<file path="src/rtl/rotary_button_decoder_pkg.sv">
// Shared types for the rotary/button front end.
// Quadrature FSM encodings and press/held bit positions.
package rotary_button_decoder_pkg;

    typedef enum logic [2:0] {
        Q_IDLE = 3'd0,
        Q_L1   = 3'd1,
        Q_L2   = 3'd2,
        Q_L3   = 3'd3,
        Q_R1   = 3'd4,
        Q_R2   = 3'd5,
        Q_R3   = 3'd6,
        Q_ERR  = 3'd7
    } quad_state_t;

    localparam int BTN_CENTER = 0;
    localparam int BTN_WEST   = 1;
    localparam int BTN_EAST   = 2;
    localparam int BTN_NORTH  = 3;
    localparam int BTN_NUM    = 4;

endpackage

</file>
<file path="src/rtl/rotary_button_decoder_debouncer.sv">
// One button: 2-FF synchroniser, stability counter, registered
// level and rising-edge pulse.
module rotary_button_decoder_debouncer #(
    parameter int DEB_CYCLES = 250_000,
    parameter int DEB_W      = 18
) (
    input  logic clk,
    input  logic reset,
    input  logic raw,
    output logic held,
    output logic press
);

    logic [1:0]       sync;
    logic             lvl;
    logic [DEB_W-1:0] cnt;
    logic             flip;

    // lvl is the internal debounced level; held/press are its output register
    assign flip = (sync[1] != lvl) && (cnt == DEB_W'(DEB_CYCLES - 1));

    always_ff @(posedge clk) begin
        if (reset) begin
            sync  <= '0;
            lvl   <= 1'b0;
            cnt   <= '0;
            held  <= 1'b0;
            press <= 1'b0;
        end else begin
            sync <= {sync[0], raw};
            if (sync[1] == lvl || flip) cnt <= '0;
            else                        cnt <= cnt + 1'b1;
            if (flip) lvl <= ~lvl;
            held  <= lvl;
            press <= lvl & ~held;
        end
    end

endmodule

</file>
<file path="src/rtl/rotary_button_decoder.sv">
// Board-pin front end: debounced buttons and quadrature detent decoding,
// emitting single-cycle events for the menu logic.
module rotary_button_decoder
    import rotary_button_decoder_pkg::*;
#(
    parameter int DEB_CYCLES = 250_000,
    parameter int DEB_W      = 18
) (
    input  logic       clk,
    input  logic       reset,
    input  logic       rotary_a,
    input  logic       rotary_b,
    input  logic       rotary_center,
    input  logic       btn_west,
    input  logic       btn_east,
    input  logic       btn_north,
    output logic       rotate_left,
    output logic       rotate_right,
    output logic [3:0] press,
    output logic [3:0] held
);

    logic [BTN_NUM-1:0] raw;

    assign raw[BTN_CENTER] = rotary_center;
    assign raw[BTN_WEST]   = btn_west;
    assign raw[BTN_EAST]   = btn_east;
    assign raw[BTN_NORTH]  = btn_north;

    for (genvar i = 0; i < BTN_NUM; i++) begin : g_btn
        rotary_button_decoder_debouncer #(
            .DEB_CYCLES(DEB_CYCLES),
            .DEB_W     (DEB_W)
        ) u_deb (
            .clk  (clk),
            .reset(reset),
            .raw  (raw[i]),
            .held (held[i]),
            .press(press[i])
        );
    end

    logic [1:0]  a_sync;
    logic [1:0]  b_sync;
    logic [1:0]  q;
    logic [2:0]  warm;
    quad_state_t state;
    quad_state_t nxt;
    logic        left_nx;
    logic        right_nx;

    assign q = {a_sync[1], b_sync[1]};

    // warm[1] marks valid synchroniser output; warm[2] low flags its first cycle
    always_ff @(posedge clk) begin
        if (reset) begin
            a_sync       <= '0;
            b_sync       <= '0;
            warm         <= '0;
            state        <= Q_IDLE;
            rotate_left  <= 1'b0;
            rotate_right <= 1'b0;
        end else begin
            a_sync       <= {a_sync[0], rotary_a};
            b_sync       <= {b_sync[0], rotary_b};
            warm         <= {warm[1:0], 1'b1};
            state        <= nxt;
            rotate_left  <= left_nx;
            rotate_right <= right_nx;
        end
    end

    always_comb begin
        nxt = state;
        if (!warm[1]) begin
            nxt = Q_IDLE;
        end else if (!warm[2] && q != 2'b00) begin
            nxt = Q_ERR;
        end else begin
            unique case (state)
                Q_IDLE:
                    case (q)
                        2'b10:   nxt = Q_L1;
                        2'b01:   nxt = Q_R1;
                        2'b11:   nxt = Q_ERR;
                        default: nxt = Q_IDLE;
                    endcase
                Q_L1:
                    case (q)
                        2'b11:   nxt = Q_L2;
                        2'b00:   nxt = Q_IDLE;
                        2'b01:   nxt = Q_ERR;
                        default: nxt = Q_L1;
                    endcase
                Q_L2:
                    case (q)
                        2'b01:   nxt = Q_L3;
                        2'b10:   nxt = Q_L1;
                        2'b00:   nxt = Q_ERR;
                        default: nxt = Q_L2;
                    endcase
                Q_L3:
                    case (q)
                        2'b00:   nxt = Q_IDLE;
                        2'b11:   nxt = Q_L2;
                        2'b10:   nxt = Q_ERR;
                        default: nxt = Q_L3;
                    endcase
                Q_R1:
                    case (q)
                        2'b11:   nxt = Q_R2;
                        2'b00:   nxt = Q_IDLE;
                        2'b10:   nxt = Q_ERR;
                        default: nxt = Q_R1;
                    endcase
                Q_R2:
                    case (q)
                        2'b10:   nxt = Q_R3;
                        2'b01:   nxt = Q_R1;
                        2'b00:   nxt = Q_ERR;
                        default: nxt = Q_R2;
                    endcase
                Q_R3:
                    case (q)
                        2'b00:   nxt = Q_IDLE;
                        2'b11:   nxt = Q_R2;
                        2'b01:   nxt = Q_ERR;
                        default: nxt = Q_R3;
                    endcase
                Q_ERR:
                    nxt = (q == 2'b00) ? Q_IDLE : Q_ERR;
            endcase
        end
    end

    always_comb begin
        left_nx  = warm[2] && (state == Q_L3) && (q == 2'b00);
        right_nx = warm[2] && (state == Q_R3) && (q == 2'b00);
    end

endmodule

</file>
<file path="config.mk">
export PLATFORM = ihp-sg13g2
export DESIGN_NAME = rotary_button_decoder
export DESIGN_NICKNAME = d
export VERILOG_FILES = /design/src/rtl/rotary_button_decoder_pkg.sv /design/src/rtl/rotary_button_decoder_debouncer.sv /design/src/rtl/rotary_button_decoder.sv
export SDC_FILE = /design/constraint.sdc
export NUM_CORES = 1
export LEC_CHECK = 0
export ABC_AREA = 1
export BUFFER_PORTS_ARGS = -buffer_cell sg13g2_buf_4
export CAP_MARGIN = 10
export CORE_MARGIN = 20
export CORE_UTILIZATION = 39
export DETAILED_ROUTE_END_ITERATION = 8
export MAX_ROUTING_LAYER = Metal4
export PLACE_DENSITY_LB_ADDON = 0.1
export SKIP_CTS_REPAIR_TIMING = 1
export SYNTH_ARGS = -nofsm -noshare
export SYNTH_HDL_FRONTEND = slang
export SYNTH_SLANG_ARGS = --single-unit
</file>
<file path="constraint.sdc">
create_clock -name clk -period 2.25 [get_ports clk]
set_clock_uncertainty 0.2 [all_clocks]
set_input_delay 0 -clock clk [delete_from_list [all_inputs] [get_ports clk]]
set_output_delay 0 -clock clk [all_outputs]
set_load 0.02 [all_outputs]
</file>
* After elaboration in Yosys (flattened, before gate mapping)
Cells that the tools add are included.
** Operators by class
- Add/subtract/negate cells :: 4
- Reductions and logical operators :: 22
- Muxes and demuxes :: 11
- Bitwise operators :: 13
- Equal/unequal tests :: 22
** Operator list (number)
- adder 18 x 1 -> 18 bit (second input constant) :: 4
- equality test 18 bit (second input constant) :: 4
- one-hot mux 3 bit (3 select lines) :: 6
- one-hot mux 3 bit (8 select lines) :: 1
- equality test 3 bit (second input constant) :: 4
- OR reduction 2 bit :: 5
- logical AND 1 bit :: 9
- NOT 1 bit :: 9
- equality test 3 x 2 -> 1 bit (second input constant) :: 2
- 2-to-1 mux 3 bit :: 2
- one-hot mux 2 bit (3 select lines) :: 1
- AND 1 bit :: 4
- equality test 1 bit :: 4
- equality test 2 bit (second input constant) :: 2
- logical OR 1 bit :: 4
- != test 1 bit :: 4
- equality test 3 x 1 -> 1 bit (second input constant) :: 1
- zero test 3 bit :: 1
- equality test 2 x 1 -> 1 bit (second input constant) :: 1
- zero test 2 bit :: 1
- nonzero test 2 bit :: 1
- zero test 1 bit :: 1
- 2-to-1 mux 1 bit :: 1
** Storage, ports and cells
- Flip-flop bits (word level) :: 104
- Output and inout port bits :: 10

* Longest topological paths before layout
Gate-level depths: netlist of the first run.
- Depth after elaboration :: 4
- Mapped depth :: 13
- Mapped depth without buffers :: 13

* Hierarchy
A second synthesis of the first run with hierarchy kept.
** Second synthesis, totals
- Cells, all modules :: 531
- Area, all modules :: 8814.3 µm²
** Modules (own cells, without submodules)
- rotary_button_decoder_debouncer :: area an instance 1881.5 µm², instances 4, cells each 112
- rotary_button_decoder :: area an instance 1288.2 µm², instances 1, cells each 83

* Worst setup path before layout of the first run
No wires, ideal clock.
- Kind :: register -> register
- Start :: register g_btn[1].u_deb.cnt[0]
- End :: register g_btn[1].u_deb.cnt[15]
- Path slack :: 730 ps
- Library setup time :: 119 ps
- Cell stages (with the launch flop) :: 11
- Path buffers :: 0
- Arrival time :: 1201 ps
- Data required time :: 1931 ps
- Path through :: dfrbpq_1 > nand2_2 > nor3_2 > nand3_1 > nor3_2 > nand3_1 > nor3_2 > nand3_1 > nor2_2 > nor2_2 > nor2_2
** Between the ends
- Longest elaborated chain between the ends :: 4
** RTL lines
- start, declared :: RTL line rotary_button_decoder_debouncer.sv:16 : logic [DEB_W-1:0] cnt;
- start signal, assigned :: RTL line rotary_button_decoder_debouncer.sv:32 : else cnt <= cnt + 1'b1;
- parallel branches: the longest is 4 deep, another holds adder 18 x 1 -> 18 bit
Several ways; the timed one is not identified.
A chain may end at the register's enable or synchronous reset.

* Worst setup path in the final report of the first run
Same ends and word-level chain as after synthesis.

==> results.yml, run 1 <==
run_status:
  status: "finished, violations left"
  violations: "fanout limit"
drt:
  avgRoutedWirePerCell_um: 16.2
  drt-pass1-iter-count: 4
  drtAntennaViolNets: 0
  avgViaCountPerCell: 5.06
  drt_iter0_drc: 122
  num_vias: 3514
  wl_um: 11200
  drc: 0
setup_path:
  arrival_ns: 1.71
  endpoint: "g_btn[1].u_deb.cnt[15]"
  reg2reg_depth: 10
  crit_path_end_kind: "flip-flop"
  reg2reg_from: "g_btn[1].u_deb.cnt[0]"
  r2r_slack_ns: 0.52
  cp.required_ns: 2.23
  critPathKind: "reg2reg"
  worstReg2RegEnd: "g_btn[1].u_deb.cnt[15]"
  crit_path_start: "g_btn[1].u_deb.cnt[0]"
  critical_path.max_fanout: 6
  start_kind: "flip-flop"
cells_and_area:
  fin_util_pct: 48.4
  diodes: 0
  final-instance-count-excl-fill: 695
  nets: 697
  fillers: 1289
  syn2layout_area_growth_pct: 21.4
  drive_gt1_share_pct: 10.9
global_route:
  antenna_found_initial: 0
  grt_pass1_vias: 3631
  grt_pass1_wl_um: 19400
  grt_usage_pct: 6.37
  grt_overflow: 0
  grt_start_max_net_pins: 17
placement:
  place_inst: 659
  dp_hpwl_um: 8520
  port_buffers: 17
  gp_congestion: 0.576
hold_path:
  hp-class: "in2reg"
  min_from: "rotary_a"
sta:
  finalCriticalPeriod_ns: 1.73
  drv_fanout: 1
  max_freq_mhz: 577
  maxSlewHeadroom_pct: 89.2
  min_period_over_period_pct: 77.0
  finalHoldViolations: 0
  worstMarginPinSlew_ns: 0.271
  rsz0062_at_grt: "false"
  drv_slew: 0
  finalSetupTns_ns: 0
  setup_viol: 0
floorplanning:
  fp.dieW_um: 190
  fp.coreArea_mm2: 0.0221
  dieArea_mm2: 0.0362
  taps: 0
  start_util_pct: 39.9
  rows: 39
  io_pins: 18
  fp.dieH_um: 190
power:
  p_clk_share_pct: 38.1
  p_comb_share_pct: 1.8
  power_density_mw_per_mm2: 393
  p_leak_nw: 758
  internal_power_mw: 3.62
  p_sw_share_pct: 13.7
  power_switching_mw: 0.575
  ir_drop_mv: 4.81
  seqPwrFrac_pct: 60.1
synthesis:
  synthCells: 550
  synth_top_area_cell: "dfrbpq_1"
  ys.flop_type: "dfrbpq_1"
  synth_common_cells: "104 x dfrbpq_1, 101 x nor2_1, 88 x inv_1"
  synth.area.top_cells: "dfrbpq_1 58%, nor2_1 8.3%, nor3_1 6.8%, inv_1 5.4%, nand2_1 3.1%"
  yosysSeqAreaShare_pct: 57.9
  yosysWarnings: 1
  post_synth_num_cell_types: 23
  synth_top_area_share_pct: 57.9
  netlist_area_mm2: 0.00880
  synth_seq_cells: 104
  synth_area_per_cell_um2: 16.0
  synth_compound_area_share_pct: 2.64
  yosysMostFrequentCell: "dfrbpq_1"
  synth_xor_area_share_pct: 0.825
  synthMuxAreaShare_pct: 0
  synth-simple-area-share_pct: 31.6
  synth_comb_area_leader: "simple AND/OR/NAND/NOR gates"
clocking:
  clkTransAtPathRegs_ns: 0.03
  cts-root-buf: "buf_8"
  insertion_delay_ns: 0.30
  cts_tree: "done"
  h-tree-depth: 4
  clockBufferDepth: 2
  cts-buffers-inserted: 17
  clkSinkCount: 104
run:
  cap_violations: 0
-- through the flow --
step	power (mW)	cell area (µm²)	hold slack [ns]	setup slack, ns
finish	4.20	10700	0.0350	0.518
global route	4.32	10700	0.0103	0.328
CTS	4.24	10500	-0.368	0.492
detailed placement	2.61	9720	-0.0425	0.510
global placement	2.61	9720	-0.0471	0.540
floorplan	2.59	9550	-0.110	0.730
-- state kept, by name, summed over array words and instances, names as in the netlist, 2 cells and up --
signal / cells
a_sync: 2
b_sync: 2
g_btn.u_deb.cnt: 72
g_btn.u_deb.held: 4
g_btn.u_deb.lvl: 4
g_btn.u_deb.press: 4
g_btn.u_deb.sync: 8
state: 3
warm: 3
-- power by group through the flow --
| stage | sequential (mW) | combinational (mW) | clock (mW) |
|---|---|---|---|
| floorplan | 2.54 | 0.0488 | 0 |
| global placement | 2.55 | 0.0621 | 0 |
| detailed placement | 2.55 | 0.0628 | 0 |
| CTS | 2.52 | 0.0629 | 1.65 |
| global route | 2.52 | 0.0880 | 1.71 |
| finish | 2.52 | 0.0755 | 1.60 |
-- cell usage in the layout, fill, tap and decap left out, types with 12 or more instances in the layout --
| master | count |
|---|---|
| dfrbpq_1 | 104 |
| buf_16 | 16 |
| nand2_1 | 37 |
| tiehi | 104 |
| nand3_1 | 24 |
| nor3_2 | 16 |
| inv_1 | 96 |
| buf_4 | 17 |
| nor3_1 | 66 |
| a21oi_1 | 14 |
| nor2b_1 | 17 |
| nand2_2 | 12 |
| nor2_1 | 101 |
-- per-layer routing --
layer	GRT usage [%]	wire, µm	vias up
Metal1	-	-	2023
Metal2	11.6	6360	1443
Metal3	7.24	4670	48
Metal4	0	197	0
Metal5	-	0	-
-- worst min path at each step --
stage | endpoint | slack, ns | cells past startpoint
global route | b_sync[0] | 0.01 | 3
finish | a_sync[0] | 0.03 | 3
CTS | a_sync[0] | -0.37 | 2
floorplan | a_sync[0] | -0.11 | 1
detailed placement | g_btn[1].u_deb.sync[0] | -0.04 | 2
global placement | g_btn[3].u_deb.sync[0] | -0.05 | 2
-- logic make-up after synthesis --
kind of cell	count (synthesis)
AND/OR/NAND/NOR	309
buffers and inverters	106
flip-flops	104
AO/OA/AOI/OAI	25
XOR/XNOR	5
other	1
-- final cells by class --
class / instances / area, µm² / share of cell area (%)
multi-input combinational: 339 / 3090 / 28.9
inverter: 88 / 479 / 4.48
clock inverter: 8 / 43.5 / 0.407
sequential: 104 / 5090 / 47.7
clock buffer: 17 / 749 / 7.01
tie: 104 / 755 / 7.06
timing repair buffer: 35 / 477 / 4.46
-- worst max-delay path: stages, from the launching register on --
cell and delay [ns]:
dfrbpq_1 0.20, nand2_2 0.07, nor3_2 0.16, nand3_1 0.15, nor3_2 0.14, nand3_1 0.17, nor3_2 0.13, nand3_1 0.19
nor2_2 0.11, nor2_2 0.05, nor2_2 0.05
(Power assumes the default switching activity.)
==> run 2, diff against run 1 <==
==> constraint.sdc (replaced) <==
create_clock -name clk -period 1.81 [get_ports clk]
set_clock_uncertainty 0.2 [all_clocks]
set_input_delay 0 -clock clk [delete_from_list [all_inputs] [get_ports clk]]
set_output_delay 0 -clock clk [all_outputs]
set_load 0.02 [all_outputs]
==> run 2 against run 1 <==
  * The flow still finishes with violations (fanout limit)
  * Worst hold slack about the same
  * Maximum frequency down 2.3%
  * Sequential power up 25%
  * Largest power group unchanged
  * Total power up 24%
  * Highest routed layer unchanged
  * Critical path depth up 1
  * Global-route usage about the same
  * Sequential cell count unchanged
  * Routed wire length up 2.3%
  * Via count up 1.3%
  * Register-to-register slack worse by 0.48 ns
  * Largest cell class unchanged
==> results.yml, run 2 (synthesis results as in run 1) <==
run_status:
  status: "finished, violations left"
  violations: "fanout limit"
placement:
  gp_congestion: 0.576
  dp_hpwl_um: 8600
  port_buffers: 17
floorplanning:
  fp.dieH_um: 190
  io_pins: 18
  start_util_pct: 39.9
  fp.coreArea_mm2: 0.0221
  taps: 0
  fp.dieW_um: 190
  dieArea_mm2: 0.0362
  rows: 39
sta:
  maxSlewHeadroom_pct: 90.7
  finalSetupTns_ns: 0
  rsz0062_at_grt: "true"
  min_period_over_period_pct: 97.9
  worstMarginPinSlew_ns: 0.232
  holdWs_ns: 0.0347
  setup_viol: 0
  finalCriticalPeriod_ns: 1.77
  finalHoldViolations: 0
  drv_slew: 0
  drv_fanout: 1
  max_freq_mhz: 564
setup_path:
  arrival_ns: 1.75
  slowest_delay_ns: 0.19
  cp.required_ns: 1.79
  crit_path_top_delay_cell: "dfrbpq_2"
  start_kind: "flip-flop"
  worstPathCellList: "nand2_2, nor3_2, nand3_1, nor3_2, nand3_1, nor3_2, nand3_1, buf_1, nor2b_2, nor2_1, nor2_1"
  crit_path_end_kind: "flip-flop"
  critPathKind: "reg2reg"
  critical_path.max_fanout: 5
cells_and_area:
  largest_register: "g_btn.u_deb.cnt"
  largest_reg_flops: 72
  diodes: 0
  syn2layout_area_growth_pct: 24.4
  final_cell_mix: "104 x tiehi, 101 x nor2_1, 101 x dfrbpq_1, 95 x inv_1, 66 x nor3_1"
  fin_util_pct: 49.6
  drive_gt1_share_pct: 12.1
  layout_top_registers: "g_btn.u_deb.cnt: 72 flops, g_btn.u_deb.sync: 8 flops"
  final_common_cell: "tiehi"
  nets: 727
run:
  cap_violations: 0
clocking:
  insertion_delay_ns: 0.30
  clkTransAtPathRegs_ns: 0.03
  clockBufferDepth: 2
  cts-buffers-inserted: 17
  clkSinkCount: 104
  cts_tree: "done"
  cts-root-buf: "buf_8"
  h-tree-depth: 4
global_route:
  grt_usage_pct: 6.39
  antenna_found_initial: 0
  grt_overflow: 0
  grt_start_max_net_pins: 17
  grt_pass1_vias: 3570
  grt_pass1_wl_um: 19600
power:
  p_sw_share_pct: 13.8
  power_density_mw_per_mm2: 477
  p_leak_nw: 743
  seqPwrFrac_pct: 60.1
  ir_drop_mv: 5.79
  power_switching_mw: 0.719
  internal_power_mw: 4.51
  p_clk_share_pct: 38.1
  p_comb_share_pct: 1.8
drt:
  wl_um: 11500
  avgRoutedWirePerCell_um: 15.8
  drc: 0
  drtAntennaViolNets: 0
  avgViaCountPerCell: 4.91
  drt-pass1-iter-count: 4
  num_vias: 3561
  drt_iter0_drc: 149
hold_path:
  hp-class: "in2reg"
-- run 2: metrics by stage --
step / total power, mW / std cells / cell area [µm²] / setup slack [ns]
2_1_floorplan: 3.22 / 653 / 9550 / 0.290
3_5_place_dp: 3.25 / 662 / 9760 / 0.0844
5_1_grt: 5.38 / 725 / 10900 / -0.0524
4_1_cts: 5.26 / 687 / 10600 / 0.0667
3_3_place_gp: 3.24 / 662 / 9760 / 0.146
6_report: 5.22 / 725 / 10900 / 0.0374
-- run 2: layer usage --
metal	wire length [µm]	global-route usage [%]
Metal5	0	-
Metal4	110	0
Metal2	6670	11.9
Metal3	4710	7.05
-- run 2: path summary, 6_finish.rpt --
path / to / cells past startpoint / startpoint / slack [ns]
worst max-delay path: g_btn[3].u_deb.cnt[15] / 11 / g_btn[3].u_deb.cnt[1] / 0.04
worst min-delay path: b_sync[0] / 3 / rotary_b / 0.03
worst max register to register: g_btn[3].u_deb.cnt[15] / 11 / g_btn[3].u_deb.cnt[1] / 0.04
worst min register to register: g_btn[3].u_deb.sync[1] / 1 / g_btn[3].u_deb.sync[0] / 0.05
-- run 2: area by class of cell --
class	instances	area [µm²]
inverters	88	481
fillers	1280	11100
tie cells	104	755
flip-flops and latches	104	5100
clock buffers	17	749
multi-input cells	339	3090
clock inverters	8	43.5
repair buffers	65	728
-- run 2: critical path: cells and delay by family, from the launching register on --
| family | cells | cell delay, ns |
|---|---|---|
| and+or+nand+nor | 10 | 1.15 |
| buffers and inverters | 1 | 0.11 |
| DFF | 1 | 0.19 |
-- run 2: power groups by stage --
stage          clock network [mW]  registers (mW)  logic [mW]
3_5_place_dp                    0            3.17      0.0798
6_report                     1.99            3.14      0.0965
2_1_floorplan                   0            3.16      0.0606
5_1_grt                      2.13            3.14       0.111
4_1_cts                      2.05            3.14      0.0800
3_3_place_gp                    0            3.17      0.0786
==> run 3, diff against run 2 <==
--- a/config.mk
+++ b/config.mk
@@ -11,7 +11,6 @@
 export CORE_MARGIN = 20
 export CORE_UTILIZATION = 39
 export DETAILED_ROUTE_END_ITERATION = 8
-export MAX_ROUTING_LAYER = Metal4
 export PLACE_DENSITY_LB_ADDON = 0.1
 export SKIP_CTS_REPAIR_TIMING = 1
 export SYNTH_ARGS = -nofsm -noshare
==> run 3 against run 2 <==
  * The run still ends with fanout limit unresolved
  * Worst hold slack improved by 0.00081 ns
  * Total power barely moved
  * Final cell count did not move
  * Critical path depth did not move
  * Utilization did not move
  * Largest power group unchanged
  * Highest routed layer unchanged
==> results.yml, run 3 (synthesis results as in run 1) <==
run_status:
  status: "finished, violations left"
  violations: "fanout limit"
floorplanning:
  fp.dieW_um: 190
  fp.dieH_um: 190
  taps: 0
  dieArea_mm2: 0.0362
  fp.coreArea_mm2: 0.0221
  start_util_pct: 39.9
  io_pins: 18
  rows: 39
setup_path:
  critPathKind: "reg2reg"
  start_kind: "flip-flop"
  arrival_ns: 1.75
  r2r_slack_ns: 0.04
  cp.required_ns: 1.79
  crit_path_end_kind: "flip-flop"
  critical_path.max_fanout: 5
clocking:
  cts-root-buf: "buf_8"
  h-tree-depth: 4
  cts-buffers-inserted: 17
  insertion_delay_ns: 0.30
  clockBufferDepth: 2
  cts_tree: "done"
  clkSinkCount: 104
  clkTransAtPathRegs_ns: 0.03
cells_and_area:
  fin_util_pct: 49.6
  fillers: 1280
  drive_gt1_share_pct: 12.1
  final_cell_mix: "104 x tiehi, 101 x nor2_1, 101 x dfrbpq_1, 95 x inv_1, 66 x nor3_1"
  diodes: 0
  design_area_mm2: 0.0109
  layout_top_registers: "g_btn.u_deb.cnt: 72 flops, g_btn.u_deb.sync: 8 flops"
  largest_register: "g_btn.u_deb.cnt"
  final_common_cell: "tiehi"
  largest_reg_flops: 72
  syn2layout_area_growth_pct: 24.4
  nets: 727
power:
  power_density_mw_per_mm2: 477
  seqPwrFrac_pct: 60.0
  p_sw_share_pct: 13.8
  ir_drop_mv: 5.79
  p_clk_share_pct: 38.1
  power_switching_mw: 0.719
  internal_power_mw: 4.51
  p_leak_nw: 743
  p_comb_share_pct: 1.8
  total_power_mw: 5.23
drt:
  top_layer_used: "Metal4"
  drc: 0
  avgViaCountPerCell: 4.91
  drt-pass1-iter-count: 4
  wl_metal2_um: 6730
  wl_metal3_um: 4720
  metal4_length_um: 78
  drt_iter0_drc: 157
  drtAntennaViolNets: 0
  num_vias: 3559
  avgRoutedWirePerCell_um: 15.9
  wl_um: 11500
sta:
  min_period_over_period_pct: 97.7
  max_freq_mhz: 565
  finalHoldViolations: 0
  worstMarginPinSlew_ns: 0.232
  drv_fanout: 1
  finalCriticalPeriod_ns: 1.77
  rsz0062_at_grt: "true"
  finalSetupTns_ns: 0
  maxSlewHeadroom_pct: 90.7
  drv_slew: 0
  setup_viol: 0
global_route:
  grt_overflow: 0
  grt_pass1_vias: 3545
  antenna_found_initial: 0
  grt_start_max_net_pins: 17
  grt_pass1_wl_um: 19600
  grt_usage_pct: 4.61
hold_path:
  hp-class: "in2reg"
placement:
  gp_congestion: 0.470
  dp_hpwl_um: 8600
  placed_cell_area_mm2: 0.00976
  port_buffers: 17
run:
  cap_violations: 0
==> run 3: cell counts in the layout (fill, tap and decap cells not counted) <==
Identical to the previous run, type by type.
==> run 3: power by group through the flow <==
| stage | registers (mW) | logic [mW] | clock network (mW) |
|---|---|---|---|
| 2_1_floorplan | 3.16 | 0.0606 | 0 |
| 3_3_place_gp | 3.17 | 0.0786 | 0 |
| 3_5_place_dp | 3.17 | 0.0798 | 0 |
| 4_1_cts | 3.14 | 0.0800 | 2.05 |
| 5_1_grt | 3.14 | 0.111 | 2.13 |
| 6_report | 3.14 | 0.0966 | 1.99 |
==> run 3: critical path, cell delays in order (launching register included) <==
cell	delay, ns
dfrbpq_2	0.19
nand2_2	0.07
nor3_2	0.15
nand3_1	0.16
nor3_2	0.14
nand3_1	0.17
nor3_2	0.17
nand3_1	0.16
buf_1	0.11
nor2b_2	0.06
nor2_1	0.04
nor2_1	0.04
==> run 3: worst paths after layout <==
check,depth (start not counted),endpoint,startpoint
setup reg to reg,11,g_btn[3].u_deb.cnt[15],g_btn[3].u_deb.cnt[1]
setup / recovery,11,g_btn[3].u_deb.cnt[15],g_btn[3].u_deb.cnt[1]
hold reg to reg,1,g_btn[3].u_deb.sync[1],g_btn[3].u_deb.sync[0]
hold / removal,3,g_btn[3].u_deb.held,reset
==> run 3: cell type report <==
cell class	instances	area (µm²)	share of cell area, %
clock buffers	17	749	6.84
clock inverters	8	43.5	0.398
inverters	88	481	4.39
multi-input cells	339	3090	28.3
flip-flops and latches	104	5100	46.6
tie cells	104	755	6.89
repair buffers	65	728	6.64
==> run 3: through the flow <==
step           hold WS, ns  std cells  setup WS (ns)
6_report            0.0355        725         0.0413
5_1_grt             0.0188        725        -0.0524
4_1_cts             -0.371        687         0.0667
3_5_place_dp       -0.0454        662         0.0844
3_3_place_gp       -0.0473        662          0.146
2_1_floorplan       -0.110        653          0.290
==> run 3: metal layers <==
layer	track usage (%)	vias up
Metal3	7.05	23
Metal4	0	0
Metal5	0	-
Metal1	-	2079
Metal2	12.0	1457
